===== config.mk =====
export PLATFORM = ihp-sg13g2
export DESIGN_NAME = simmem_release_arbiter
export DESIGN_NICKNAME = d
export VERILOG_FILES = /design/src/rtl/simmem_release_arbiter.sv
export SDC_FILE = /design/constraint.sdc
export NUM_CORES = 1
export LEC_CHECK = 0
export ABC_CLOCK_PERIOD_IN_PS = 2600
export BUFFER_PORTS_ARGS = -buffer_cell sg13g2_buf_2
export CAP_MARGIN = 20
export CORE_MARGIN = 22
export CORE_UTILIZATION = 50
export DETAILED_ROUTE_END_ITERATION = 8
export PLACE_DENSITY = 0.7
export SLEW_MARGIN = 20
export SYNTH_ARGS = -nofsm -noshare
export SYNTH_HDL_FRONTEND = slang
export SYNTH_SLANG_ARGS = --single-unit
export TNS_END_PERCENT = 10

===== constraint.sdc =====
create_clock -name clk_i -period 2.6 [get_ports clk_i]
set_input_delay 0.78 -clock clk_i [delete_from_list [all_inputs] [get_ports clk_i]]
set_output_delay 0.78 -clock clk_i [all_outputs]
set_load 0.05 [all_outputs]

===== src/rtl/simmem_release_arbiter.sv =====
// simmem_release_arbiter: picks one release-enabled response slot per cycle, keeping AXI same-ID
// order by slot age. Define SIMMEM_RELEASE_RR_EN for round-robin selection among candidates.
//
// state | meaning
// IDLE  | nothing presented, rel_valid_o low
// HOLD  | slot held in rel_addr_q/rel_id_q until rel_ready_i
module simmem_release_arbiter #(
    parameter int unsigned Capacity = 16,
    parameter int unsigned IdWidth  = 4
) (
    input  logic                clk_i,
    input  logic                rst_ni,
    input  logic                alloc_valid_i,
    input  logic [Capacity-1:0] alloc_addr_onehot_i,
    input  logic [IdWidth-1:0]  alloc_id_i,
    output logic [Capacity-1:0] free_slots_o,
    input  logic [Capacity-1:0] release_en_mhot_i,
    output logic                rel_valid_o,
    input  logic                rel_ready_i,
    output logic [Capacity-1:0] rel_addr_onehot_o,
    output logic [IdWidth-1:0]  rel_id_o,
    output logic [Capacity-1:0] released_addr_onehot_o,
    output logic                alloc_err_o
);
    localparam logic [0:0] ST_IDLE = 1'b0;
    localparam logic [0:0] ST_HOLD = 1'b1;

    logic [0:0]          state_q, state_d;
    logic [Capacity-1:0] valid_q, valid_d;
    logic [IdWidth-1:0]  id_q  [Capacity];
    logic [IdWidth-1:0]  id_d  [Capacity];
    logic [Capacity-1:0] age_q [Capacity];  // age_q[s][j] set: slot j is older than slot s
    logic [Capacity-1:0] age_d [Capacity];
    logic [Capacity-1:0] rel_addr_q, rel_addr_d;
    logic [IdWidth-1:0]  rel_id_q, rel_id_d;
    logic [Capacity-1:0] released_q, released_d;
    logic                alloc_err_q, alloc_err_d;

    logic                handshake;
    logic                alloc_ok;
    logic [Capacity-1:0] released_now, presented, live, blocked, cand, sel;

    assign handshake    = (state_q == ST_HOLD) && rel_ready_i;
    assign released_now = handshake ? rel_addr_q : '0;
    assign presented    = (state_q == ST_HOLD) ? rel_addr_q : '0;
    assign live         = valid_q & ~released_now;
    assign alloc_ok     = alloc_valid_i && ((alloc_addr_onehot_i & valid_q) == '0);

    // The slot leaving on this handshake no longer blocks its younger same-ID successor.
    always_comb begin
        blocked = '0;
        for (int s = 0; s < Capacity; s++) begin
            for (int j = 0; j < Capacity; j++) begin
                if (live[j] && age_q[s][j] && (id_q[j] == id_q[s])) begin
                    blocked[s] = 1'b1;
                end
            end
        end
    end

    assign cand = valid_q & release_en_mhot_i & ~presented & ~blocked;

`ifdef SIMMEM_RELEASE_RR_EN
    localparam int unsigned IdxW = (Capacity > 1) ? $clog2(Capacity) : 1;

    logic [IdxW-1:0] rr_q, rr_d;

    function automatic logic [IdxW-1:0] onehot_idx(input logic [Capacity-1:0] oh);
        logic [IdxW-1:0] idx;
        idx = '0;
        for (int i = 0; i < Capacity; i++) begin
            if (oh[i]) idx = IdxW'(i);
        end
        return idx;
    endfunction

    function automatic logic [Capacity-1:0] rr_pick(input logic [Capacity-1:0] c,
                                                    input logic [IdxW-1:0]     ptr);
        logic [Capacity-1:0] r;
        logic                found;
        int                  k;
        r     = '0;
        found = 1'b0;
        for (int i = 0; i < Capacity; i++) begin
            k = (int'(ptr) + i) % Capacity;
            if (!found && c[k]) begin
                r[k]  = 1'b1;
                found = 1'b1;
            end
        end
        return r;
    endfunction

    always_comb begin
        rr_d = rr_q;
        if (handshake) rr_d = IdxW'((int'(onehot_idx(rel_addr_q)) + 1) % Capacity);
    end

    assign sel = rr_pick(cand, rr_d);

    always_ff @(posedge clk_i or negedge rst_ni) begin
        if (!rst_ni) rr_q <= '0;
        else         rr_q <= rr_d;
    end
`else
    always_comb begin
        sel = '0;
        for (int s = 0; s < Capacity; s++) begin
            sel[s] = cand[s] && ((cand & age_q[s]) == '0);
        end
    end
`endif

    always_comb begin
        state_d    = state_q;
        rel_addr_d = rel_addr_q;
        rel_id_d   = rel_id_q;
        released_d = released_now;
        if ((state_q == ST_IDLE) || handshake) begin
            if (cand != '0) begin
                state_d    = ST_HOLD;
                rel_addr_d = sel;
                rel_id_d   = '0;
                for (int s = 0; s < Capacity; s++) begin
                    if (sel[s]) rel_id_d = id_q[s];
                end
            end else begin
                state_d    = ST_IDLE;
                rel_addr_d = '0;
                rel_id_d   = '0;
            end
        end
    end

    always_comb begin
        valid_d     = live;
        alloc_err_d = alloc_err_q | (alloc_valid_i && !alloc_ok);
        for (int s = 0; s < Capacity; s++) begin
            id_d[s]  = id_q[s];
            age_d[s] = age_q[s] & ~released_now;
            if (alloc_ok && alloc_addr_onehot_i[s]) begin
                valid_d[s] = 1'b1;
                id_d[s]    = alloc_id_i;
                age_d[s]   = live;
            end
        end
    end

    always_ff @(posedge clk_i or negedge rst_ni) begin
        if (!rst_ni) begin
            state_q     <= ST_IDLE;
            valid_q     <= '0;
            rel_addr_q  <= '0;
            rel_id_q    <= '0;
            released_q  <= '0;
            alloc_err_q <= 1'b0;
            for (int s = 0; s < Capacity; s++) begin
                id_q[s]  <= '0;
                age_q[s] <= '0;
            end
        end else begin
            state_q     <= state_d;
            valid_q     <= valid_d;
            rel_addr_q  <= rel_addr_d;
            rel_id_q    <= rel_id_d;
            released_q  <= released_d;
            alloc_err_q <= alloc_err_d;
            for (int s = 0; s < Capacity; s++) begin
                id_q[s]  <= id_d[s];
                age_q[s] <= age_d[s];
            end
        end
    end

    assign free_slots_o           = ~valid_q;
    assign rel_valid_o            = (state_q == ST_HOLD);
    assign rel_addr_onehot_o      = rel_addr_q;
    assign rel_id_o               = rel_id_q;
    assign released_addr_onehot_o = released_q;
    assign alloc_err_o            = alloc_err_q;

endmodule


==> flow_metrics.py, run 1 <==
metrics = {
    "final_layout": {
        "utilization": 0.5796,
        "antenna_cells": 0,
        "fill_cells": 5599,
        "nets": 4306,
        "mostFrequentLayoutCell": "buf_1",
        "area_growth_pct": 15.36,
        "fin_area_um2": 60070,
        "drive_gt1_frac": 0.1634,
        "layout_common_cells": "555 x buf_1, 540 x nand2_1, 480 x xor2_1",
    },
    "grt": {
        "antenna_found_initial": 1,
        "grt_max_degree": 9,
        "grt_first_pass_wirelength_um": 257800,
        "grt-ovfl-total": 0,
        "grt_usage": 0.1791,
        "grt_pass1_vias": 29160,
    },
    "placement": {
        "gp_congestion": 0.8042,
        "placed_area_um2": 56620,
        "port_buffers": 93,
        "dpl_worst_slack_ns": -0.8000,
        "hpwlAfterDp_um": 158100,
    },
    "worst_setup_path": {
        "reg2regPathDepth": 16,
        "r2r_end": "rel_id_o[2]",
        "cp_max_fo": 8,
        "cp-end-kind": "flip-flop",
        "r2r-start": "rel_valid_o",
        "worst-r2r-setup-slack_ns": -0.34,
        "cp.arrival_ns": 3.18,
        "path_class": "in2reg",
        "worstPathRequired_ns": 2.78,
        "start_kind": "input pin",
    },
    "timing": {
        "fin_setup_tns_ns": -2.028,
        "drv_slew": 0,
        "setup_violations": 10,
        "fin_crit_sh": 1.154,
        "worstMarginPinSlew_ns": 0.3916,
        "drv_fanout": 0,
        "finClkSkew_ns": 0.01269,
        "finalHoldViolations": 0,
        "finalCriticalPeriod_ns": 3.000,
        "finalWorstSetupSlack_ns": -0.3997,
        "clock.fmax_mhz": 333.4,
        "relSlewSlack": 0.8438,
        "rsz0062_at_grt": "yes",
    },
    "clocking": {
        "cts_hold_buf": 0,
        "cts.clk_slew.worst_paths_ns": 0.03,
        "cts_buffer_depth": 3,
        "numClockSinks": 374,
        "clk_latency_ns": 0.30,
        "cts_buffers": 56,
        "cts_tree": "done",
        "cts_root_buf": "buf_16",
        "cts_max_level": 3,
    },
    "hold_path": {
        "holdPathStages": 1,
        "hold_start": "age_q[180]",
        "holdPathEnd": "age_q[180]",
        "hp-class": "reg2reg",
    },
    "detailed_routing": {
        "antenna_left": 0,
        "drt_pass1_iterations": 6,
        "drt_iter0_drc": 4254,
        "route.detailed.drc": 0,
        "wire_per_inst_um": 44.24,
        "wirelength_um": 188700,
        "vias": 31780,
        "via_per_inst": 7.450,
    },
    "die": {
        "io_pins": 94,
        "tap_cells": 0,
        "start_util": 0.5025,
        "die_h_um": 366.7,
        "dieArea_um2": 134500,
        "rows": 85,
        "die_w_um": 366.7,
        "core_area_um2": 103600,
    },
    "logic_synthesis": {
        "ys.flop_type": "dfrbpq_1",
        "yosysSeqAreaShare": 0.3519,
        "synth_warnings": 1,
        "netlist_area_um2": 52080,
        "avgSynthCellArea_um2": 14.90,
        "synth-seq-cells": 374,
        "syn_inst": 3496,
        "ys_types": 35,
        "synthesis.nets": 3536,
    },
    "power_and_ir_drop": {
        "p_leak_uw": 3.095,
        "vdd_drop_max_v": 0.02476,
        "power_density_nw_per_um2": 576.0,
    },
    "status": {
        "run_status": "finished, violations left",
        "violations": "setup timing",
    },
    "run": {
        "cap_violations": 0,
    },
}
[cell usage after synthesis, types with 16 or more instances]
library cell / instances / share of area
and2_1: 23 / 0.0040
or2_1: 17 / 0.0030
nand3_1: 19 / 0.0033
nand2_1: 540 / 0.075
a21oi_1: 244 / 0.043
o21ai_1: 68 / 0.012
a22oi_1: 122 / 0.025
nor4_1: 185 / 0.039
dfrbpq_1: 374 / 0.35
xor2_1: 480 / 0.13
nand3b_1: 17 / 0.0041
inv_1: 298 / 0.031
nor3_1: 247 / 0.043
nor2_1: 16 / 0.0022
buf_1: 143 / 0.020
mux2_1: 52 / 0.018
a221oi_1: 27 / 0.0075
buf_4: 66 / 0.018
buf_2: 48 / 0.0084
buf_8: 152 / 0.069
nand4_1: 48 / 0.010
and3_1: 257 / 0.063
[cells by family (layout without fill, tap and decap cells)]
| logic type | count (synthesis) | count (layout) | synth area share |
|---|---|---|---|
| DFF | 374 | 374 | 0.3519 |
| and+or+nand+nor | 1407 | 1407 | 0.2554 |
| buffers and inverters | 714 | 1484 | 0.1515 |
| muxes | 52 | 52 | 0.01812 |
| AOI/OAI and AO/OA | 469 | 469 | 0.08925 |
| xor gates and xnor gates | 480 | 480 | 0.1338 |
[layer usage]
layer | vias to the layer above | wire length [um] | track usage
Metal5 | - | 6975 | 0.01488
Metal1 | 13550 | - | -
Metal2 | 14700 | 70310 | 0.3851
Metal3 | 3049 | 81600 | 0.2841
Metal4 | 487 | 29860 | 0.04510
[report_power, final]
part	internal, uW	total [uW]	switching [uW]
Combinational	7000	16900	9940
Sequential	10800	12700	1840
Clock	3190	4990	1800
Total	21000	34600	13600
[how the worst max path moves through the flow]
| stage | cells past startpoint | end | slack (ns) | from |
|---|---|---|---|---|
| floorplan | 19 | rel_id_o[3] | -0.05 | rel_ready_i |
| global placement | 17 | rel_id_o[2] | -0.82 | rel_ready_i |
| detailed placement | 17 | rel_id_o[2] | -0.80 | rel_ready_i |
| CTS | 22 | rel_id_o[2] | -0.19 | rel_ready_i |
| global route | 20 | rel_id_o[3] | -0.38 | rel_ready_i |
| finish | 16 | rel_id_o[2] | -0.40 | rel_ready_i |
[critical path, cell delays in order]
cell and delay, ns:
buf_8 0.07, nand3_1 0.18, buf_8 0.15, and3_1 0.09, a221oi_1 0.23, nand4_1 0.25, buf_4 0.16, or2_1 0.14
nor4_1 0.20, nand4_1 0.32, buf_8 0.17, and2_1 0.07, a22oi_1 0.08, a21o_1 0.12, o21ai_1 0.05, a21o_1 0.11
[sequential cells by signal (all words and copies together) (netlist names)]
name / flops
released_addr_onehot_o: 16
rel_valid_o: 1
rel_id_o: 4
id_q: 64
age_q: 256
alloc_err_o: 1
valid_q: 16
rel_addr_onehot_o: 16
[per-stage QoR]
stage	std cells	hold WS [ns]	total power (uW)
6_report	4266	0.2712	34600
5_1_grt	4266	0.2817	35490
4_1_cts	4263	0.2752	33720
3_5_place_dp	4178	0.2670	28550
3_3_place_gp	4178	0.2656	28180
2_1_floorplan	3496	0.2564	22830
[area by class of cell]
class / instances / area, um^2 / area share
clock inverters: 1 / 7.258 / 0.0001208
multi-input cells: 2408 / 26270 / 0.4373
flip-flops and latches: 374 / 18330 / 0.3051
inverters: 299 / 1633 / 0.02718
repair buffers: 1127 / 11250 / 0.1873
clock buffers: 57 / 2586 / 0.04304
[timing repair]
| action | CTS | global route |
|---|---|---|
| endpoints found under the setup margin | 14 | 11 |
| setup buffers | 27 | 3 |
| gates resized for setup | 74 | 21 |
| pin swaps | 45 | 16 |
Note: power is estimated with default switching activity, not from simulation.
==> run 2, diff against run 1 <==
--- a/config.mk
+++ b/config.mk
@@ -5,13 +5,14 @@
 export SDC_FILE = /design/constraint.sdc
 export NUM_CORES = 1
 export LEC_CHECK = 0
-export ABC_CLOCK_PERIOD_IN_PS = 2600
+export ABC_CLOCK_PERIOD_IN_PS = 2800
 export BUFFER_PORTS_ARGS = -buffer_cell sg13g2_buf_2
 export CAP_MARGIN = 20
 export CORE_MARGIN = 22
 export CORE_UTILIZATION = 50
 export DETAILED_ROUTE_END_ITERATION = 8
-export PLACE_DENSITY = 0.7
+export GPL_ROUTABILITY_DRIVEN = 1
+export PLACE_DENSITY = 0.67
 export SLEW_MARGIN = 20
 export SYNTH_ARGS = -nofsm -noshare
 export SYNTH_HDL_FRONTEND = slang
==> constraint.sdc (replaced) <==
create_clock -name clk_i -period 2.8 [get_ports clk_i]
set_input_delay 0.84 -clock clk_i [delete_from_list [all_inputs] [get_ports clk_i]]
set_output_delay 0.84 -clock clk_i [all_outputs]
set_load 0.05 [all_outputs]
==> flow_metrics.py, run 2 (same netlist as run 1, synthesis figures left out) <==
metrics = {
    "detailed_routing": {
        "wire_per_inst_um": 45.12,
        "drt_iter0_drc": 4122,
        "vias": 31920,
        "antenna_left": 0,
        "wirelength_um": 193500,
        "route.detailed.drc": 0,
        "drt_pass1_iterations": 5,
        "via_per_inst": 7.443,
    },
    "status": {
        "violations": "setup timing",
        "run_status": "finished, violations left",
    },
    "final_layout": {
        "layout_common_cells": "620 x buf_1, 540 x nand2_1, 480 x xor2_1",
        "area_growth_pct": 16.43,
        "nets": 4329,
        "fill_cells": 5574,
        "drive_gt1_frac": 0.1616,
        "fin_area_um2": 60630,
        "top_register": "age_q",
        "mostFrequentLayoutCell": "buf_1",
        "antenna_cells": 0,
        "top_regs": "age_q (256), id_q (64)",
        "fin_cells": 4289,
        "largest_reg_flops": 256,
    },
    "timing": {
        "setup_violations": 5,
        "finClkSkew_ns": 0.02016,
        "drv_fanout": 0,
        "worstMarginPinSlew_ns": 0.4698,
        "finalWorstSetupSlack_ns": -0.2545,
        "fin_crit_sh": 1.091,
        "finalHoldViolations": 0,
        "drv_slew": 0,
        "relSlewSlack": 0.8126,
        "rsz0062_at_grt": "yes",
        "finalCriticalPeriod_ns": 3.055,
        "clock.fmax_mhz": 327.4,
    },
    "grt": {
        "antenna_found_initial": 0,
        "grt_max_degree": 9,
        "grt_usage": 0.1824,
        "grt_pass1_vias": 29210,
        "grt-ovfl-total": 0,
        "grt_first_pass_wirelength_um": 260500,
    },
    "die": {
        "rows": 85,
        "dieArea_um2": 134500,
        "die_h_um": 366.7,
        "start_util": 0.5025,
        "die_w_um": 366.7,
        "core_area_um2": 103600,
        "tap_cells": 0,
        "io_pins": 94,
    },
    "clocking": {
        "clk_latency_ns": 0.31,
        "cts_max_level": 3,
        "cts.clk_slew.worst_paths_ns": 0.03,
        "cts_root_buf": "buf_16",
        "cts_buffers": 56,
        "cts_tree": "done",
        "cts_buffer_depth": 3,
        "numClockSinks": 374,
    },
    "placement": {
        "dp_cells": 4167,
        "hpwlAfterDp_um": 160100,
        "placed_area_um2": 56470,
        "gp_congestion": 0.7690,
        "port_buffers": 93,
    },
    "worst_setup_path": {
        "cp_max_fo": 8,
        "cp-end-kind": "flip-flop",
        "path_class": "in2reg",
        "r2r-start": "id_q[31]",
        "cp.arrival_ns": 3.24,
        "worstPathRequired_ns": 2.98,
        "start_kind": "input pin",
        "crit_start": "rel_ready_i",
    },
    "hold_path": {
        "hold_start": "age_q[60]",
        "hp-class": "reg2reg",
    },
    "power_and_ir_drop": {
        "p_leak_uw": 3.063,
        "power_density_nw_per_um2": 533.2,
        "power_uw": 32330,
        "vdd_drop_max_v": 0.01103,
    },
    "run": {
        "cap_violations": 0,
    },
}
run 2: changes by cell type in the layout (fill, tap and decap cells not counted), moves of 4 or more:
cell	before	now
buf_1	555	620
buf_2	374	346
buf_4	95	68
nor3_1	224	204
nor3_2	23	43
dfrbpq_1	372	363
dfrbpq_2	2	11
nor4_1	164	155
nor4_2	24	33
buf_16	58	65
buf_8	102	108
and3_1	252	256
and3_2	9	5
run 2: per-stage QoR:
step	utilization	hold slack, ns	setup TNS, ns	setup slack, ns
2_1_floorplan	-	0.2564	0	0.04487
3_3_place_gp	0.5449	0.2655	-4.871	-0.5895
3_5_place_dp	0.5449	0.2673	-5.730	-0.6209
4_1_cts	0.5796	0.2754	-0.04149	-0.02894
5_1_grt	0.5850	0.2830	-0.7992	-0.2092
6_report	0.5850	0.2718	-0.9928	-0.2545
run 2: timing repair:
item,4_1_cts,5_1_grt
hold buffers,0,0
pin swaps,55,32
setup endpoints to repair,5,7
setup buffers,49,21
resized for setup,85,65
run 2: report_power, final:
group          switching (uW)  total (uW)  internal [uW]
registers                1970       12000          10100
clock network            1700        4660           2960
logic                    9220       15600           6400
run 2: worst paths after layout:
| path | to | slack (ns) | cells after the start |
|---|---|---|---|
| worst min-delay path | age_q[60] | 0.27 | 1 |
| worst max register to register | rel_id_o[2] | -0.19 | 16 |
| worst max-delay path | rel_id_o[2] | -0.25 | 20 |
| max in group asynchronous | age_q[21] | 1.22 | 5 |
| min in group asynchronous | age_q[48] | 1.02 | 2 |
| worst min register to register | age_q[60] | 0.27 | 1 |
run 2: cell type report:
cell class	instances	area, um^2	area share
clock buffer	57	2586	0.04264
clock inverter	1	7.258	0.0001197
inverter	299	1635	0.02696
multi-input combinational	2408	26520	0.4375
sequential	374	18340	0.3025
timing repair buffer	1150	11540	0.1903
run 2: worst max-delay path: stages:
cell and delay, ns:
buf_16 0.06, buf_16 0.07, buf_1 0.07, nand3_1 0.21
buf_4 0.16, and3_1 0.11, a22oi_1 0.15, nand4_1 0.19
buf_2 0.14, buf_1 0.12, buf_1 0.11, nor3_1 0.12
nor4_1 0.09, nand4_1 0.08, buf_2 0.10, nor2_2 0.05
a22oi_1 0.11, a221oi_1 0.10, or4_1 0.24, a21o_1 0.12
run 2: per-layer routing:
| layer | wire (um) | share of wire | up-vias | track usage |
|---|---|---|---|---|
| Metal1 | - | - | 13580 | - |
| Metal4 | 29860 | 0.15 | 489 | 0.04960 |
| Metal5 | 6200 | 0.032 | - | 0.01087 |
| Metal3 | 83470 | 0.43 | 3007 | 0.2919 |
| Metal2 | 74010 | 0.38 | 14850 | 0.3903 |
==> run 3, diff against run 2 <==
--- a/config.mk
+++ b/config.mk
@@ -8,11 +8,9 @@
 export ABC_CLOCK_PERIOD_IN_PS = 2800
 export BUFFER_PORTS_ARGS = -buffer_cell sg13g2_buf_2
 export CAP_MARGIN = 20
-export CORE_MARGIN = 22
-export CORE_UTILIZATION = 50
+export CORE_UTILIZATION = 47
 export DETAILED_ROUTE_END_ITERATION = 8
 export GPL_ROUTABILITY_DRIVEN = 1
-export PLACE_DENSITY = 0.67
 export SLEW_MARGIN = 20
 export SYNTH_ARGS = -nofsm -noshare
 export SYNTH_HDL_FRONTEND = slang
==> flow_metrics.py, run 3 (same netlist as run 1, synthesis figures left out) <==
metrics = {
    "hold_path": {
        "hp-class": "reg2reg",
        "holdPathStages": 1,
    },
    "placement": {
        "port_buffers": 93,
        "gp_congestion": 0.7621,
        "placed_area_um2": 56160,
        "hpwlAfterDp_um": 160100,
    },
    "final_layout": {
        "layout_common_cells": "660 x buf_1, 539 x nand2_1, 480 x xor2_1",
        "register_area_um2": 18330,
        "mostFrequentLayoutCell": "buf_1",
        "area_growth_pct": 15.94,
        "utilization": 0.5527,
        "drive_gt1_frac": 0.1571,
        "multiInputGateArea_um2": 26410,
        "fin_area_um2": 60380,
        "largest_reg_flops": 256,
        "fill_cells": 6061,
        "nets": 4375,
        "top_regs": "age_q (256), id_q (64)",
        "antenna_cells": 0,
        "top_register": "age_q",
    },
    "detailed_routing": {
        "antenna_left": 0,
        "wl_metal3_um": 85660,
        "via_per_inst": 7.335,
        "wire_per_inst_um": 44.67,
        "vias": 31800,
        "drt_iter0_drc": 4066,
        "wl_metal2_um": 73020,
        "route.metal4.wl_um": 28540,
        "routed.top_layer": "Metal5",
        "drt_pass1_iterations": 5,
        "wirelength_um": 193600,
        "route.detailed.drc": 0,
    },
    "clocking": {
        "cts_buffers": 56,
        "cts_tree": "done",
        "cts_hold_buf": 0,
        "cts.clk_slew.worst_paths_ns": 0.03,
        "numClockSinks": 374,
        "cts_buffer_depth": 3,
        "cts_max_level": 3,
        "cts_root_buf": "buf_16",
        "clk_latency_ns": 0.30,
    },
    "die": {
        "core_area_um2": 109200,
        "rows": 87,
        "start_util": 0.4767,
        "die_h_um": 367.9,
        "io_pins": 94,
        "die_w_um": 367.9,
        "dieArea_um2": 135300,
        "tap_cells": 0,
    },
    "timing": {
        "fin_crit_sh": 1.103,
        "finalCriticalPeriod_ns": 3.088,
        "relSlewSlack": 0.8011,
        "finalHoldViolations": 0,
        "finClkSkew_ns": 0.01616,
        "drv_fanout": 0,
        "finalWorstSetupSlack_ns": -0.2877,
        "setup_violations": 8,
        "hold_ws_ns": 0.2728,
        "rsz0062_at_grt": "yes",
        "worstMarginPinSlew_ns": 0.4986,
        "drv_slew": 0,
        "clock.fmax_mhz": 323.9,
    },
    "status": {
        "violations": "setup timing",
        "run_status": "finished, violations left",
    },
    "grt": {
        "grt_pass1_vias": 29280,
        "grt_usage": 0.1789,
        "antenna_found_initial": 0,
        "grt_max_degree": 9,
        "grt-ovfl-total": 0,
        "grt_first_pass_wirelength_um": 261300,
    },
    "power_and_ir_drop": {
        "p_leak_uw": 3.414,
        "vdd_drop_max_v": 0.01502,
        "power_density_nw_per_um2": 534.3,
    },
    "worst_setup_path": {
        "path_class": "in2reg",
        "crit_path_top_delay_cell": "nand4_1",
        "cp_max_fo": 8,
        "worst-r2r-setup-slack_ns": -0.19,
        "worstPathRequired_ns": 2.97,
        "cp-end-kind": "flip-flop",
        "r2r_end": "rel_id_o[3]",
        "crit_end": "rel_id_o[3]",
        "crit_chain": "buf_16 -> nand3_1 -> buf_8 -> buf_16 -> and3_1 -> a221oi_1 -> nand4_1 -> buf_8 -> or2_1 -> nor4_2 -> nand4_1 -> buf_8 -> inv_4 -> buf_2 -> a21o_1 -> nand2_1 -> o21ai_1",
        "cp.arrival_ns": 3.25,
        "r2r-start": "rel_valid_o",
        "crit_top_cell": "buf_8",
        "reg2regPathDepth": 17,
        "start_kind": "input pin",
        "crit_start": "rel_ready_i",
        "slowest_delay_ns": 0.31,
    },
    "run": {
        "cap_violations": 0,
    },
}
==> run 3: what timing repair did <==
item,4_1_cts,5_1_grt
gates cloned,0,0
setup buffers,52,58
pin swaps,42,36
gates resized for setup,50,66
endpoints found under the setup margin,7,8
==> run 3: final cells by class <==
class / count / area share
clock buffers: 57 / 0.04282
clock inverters: 1 / 0.0001202
inverters: 299 / 0.02705
multi-input cells: 2408 / 0.4374
flip-flops and latches: 374 / 0.3036
repair buffers: 1196 / 0.1889
==> run 3: routing by layer <==
layer,global-route usage,up-vias
Metal1,-,13690
Metal2,0.3789,14680
Metal3,0.2944,3010
Metal4,0.03908,422
Metal5,0.01276,-
==> run 3: worst min-delay path by stage <==
stage               start          to  slack, ns
6_report       age_q[225]  age_q[225]       0.27
5_1_grt        age_q[210]  age_q[210]       0.28
4_1_cts        age_q[225]  age_q[225]       0.28
3_5_place_dp   age_q[120]  age_q[120]       0.27
3_3_place_gp   age_q[150]  age_q[150]       0.27
2_1_floorplan  age_q[105]  age_q[105]       0.26
==> run 3: through the flow <==
step	cells	total power, uW	worst slack [ns]	TNS (ns)
2_1_floorplan	3496	21180	0.04487	0
3_3_place_gp	4170	26170	-0.7036	-6.484
3_5_place_dp	4170	26430	-0.7183	-6.788
4_1_cts	4279	31200	-0.08553	-0.3994
5_1_grt	4335	33080	-0.2940	-1.638
6_report	4335	32260	-0.2877	-1.711
==> run 3: report_power, final <==
group	internal, uW	switching (uW)
logic	6410	9280
clock network	2960	1670
registers	10100	1870
==> run 3: critical path, delay by kind of cell <==
family                 cells  cell delay [ns]
and+or+nand+nor            7             1.15
AOI/OAI and AO/OA          3             0.53
buffers and inverters      7             0.72
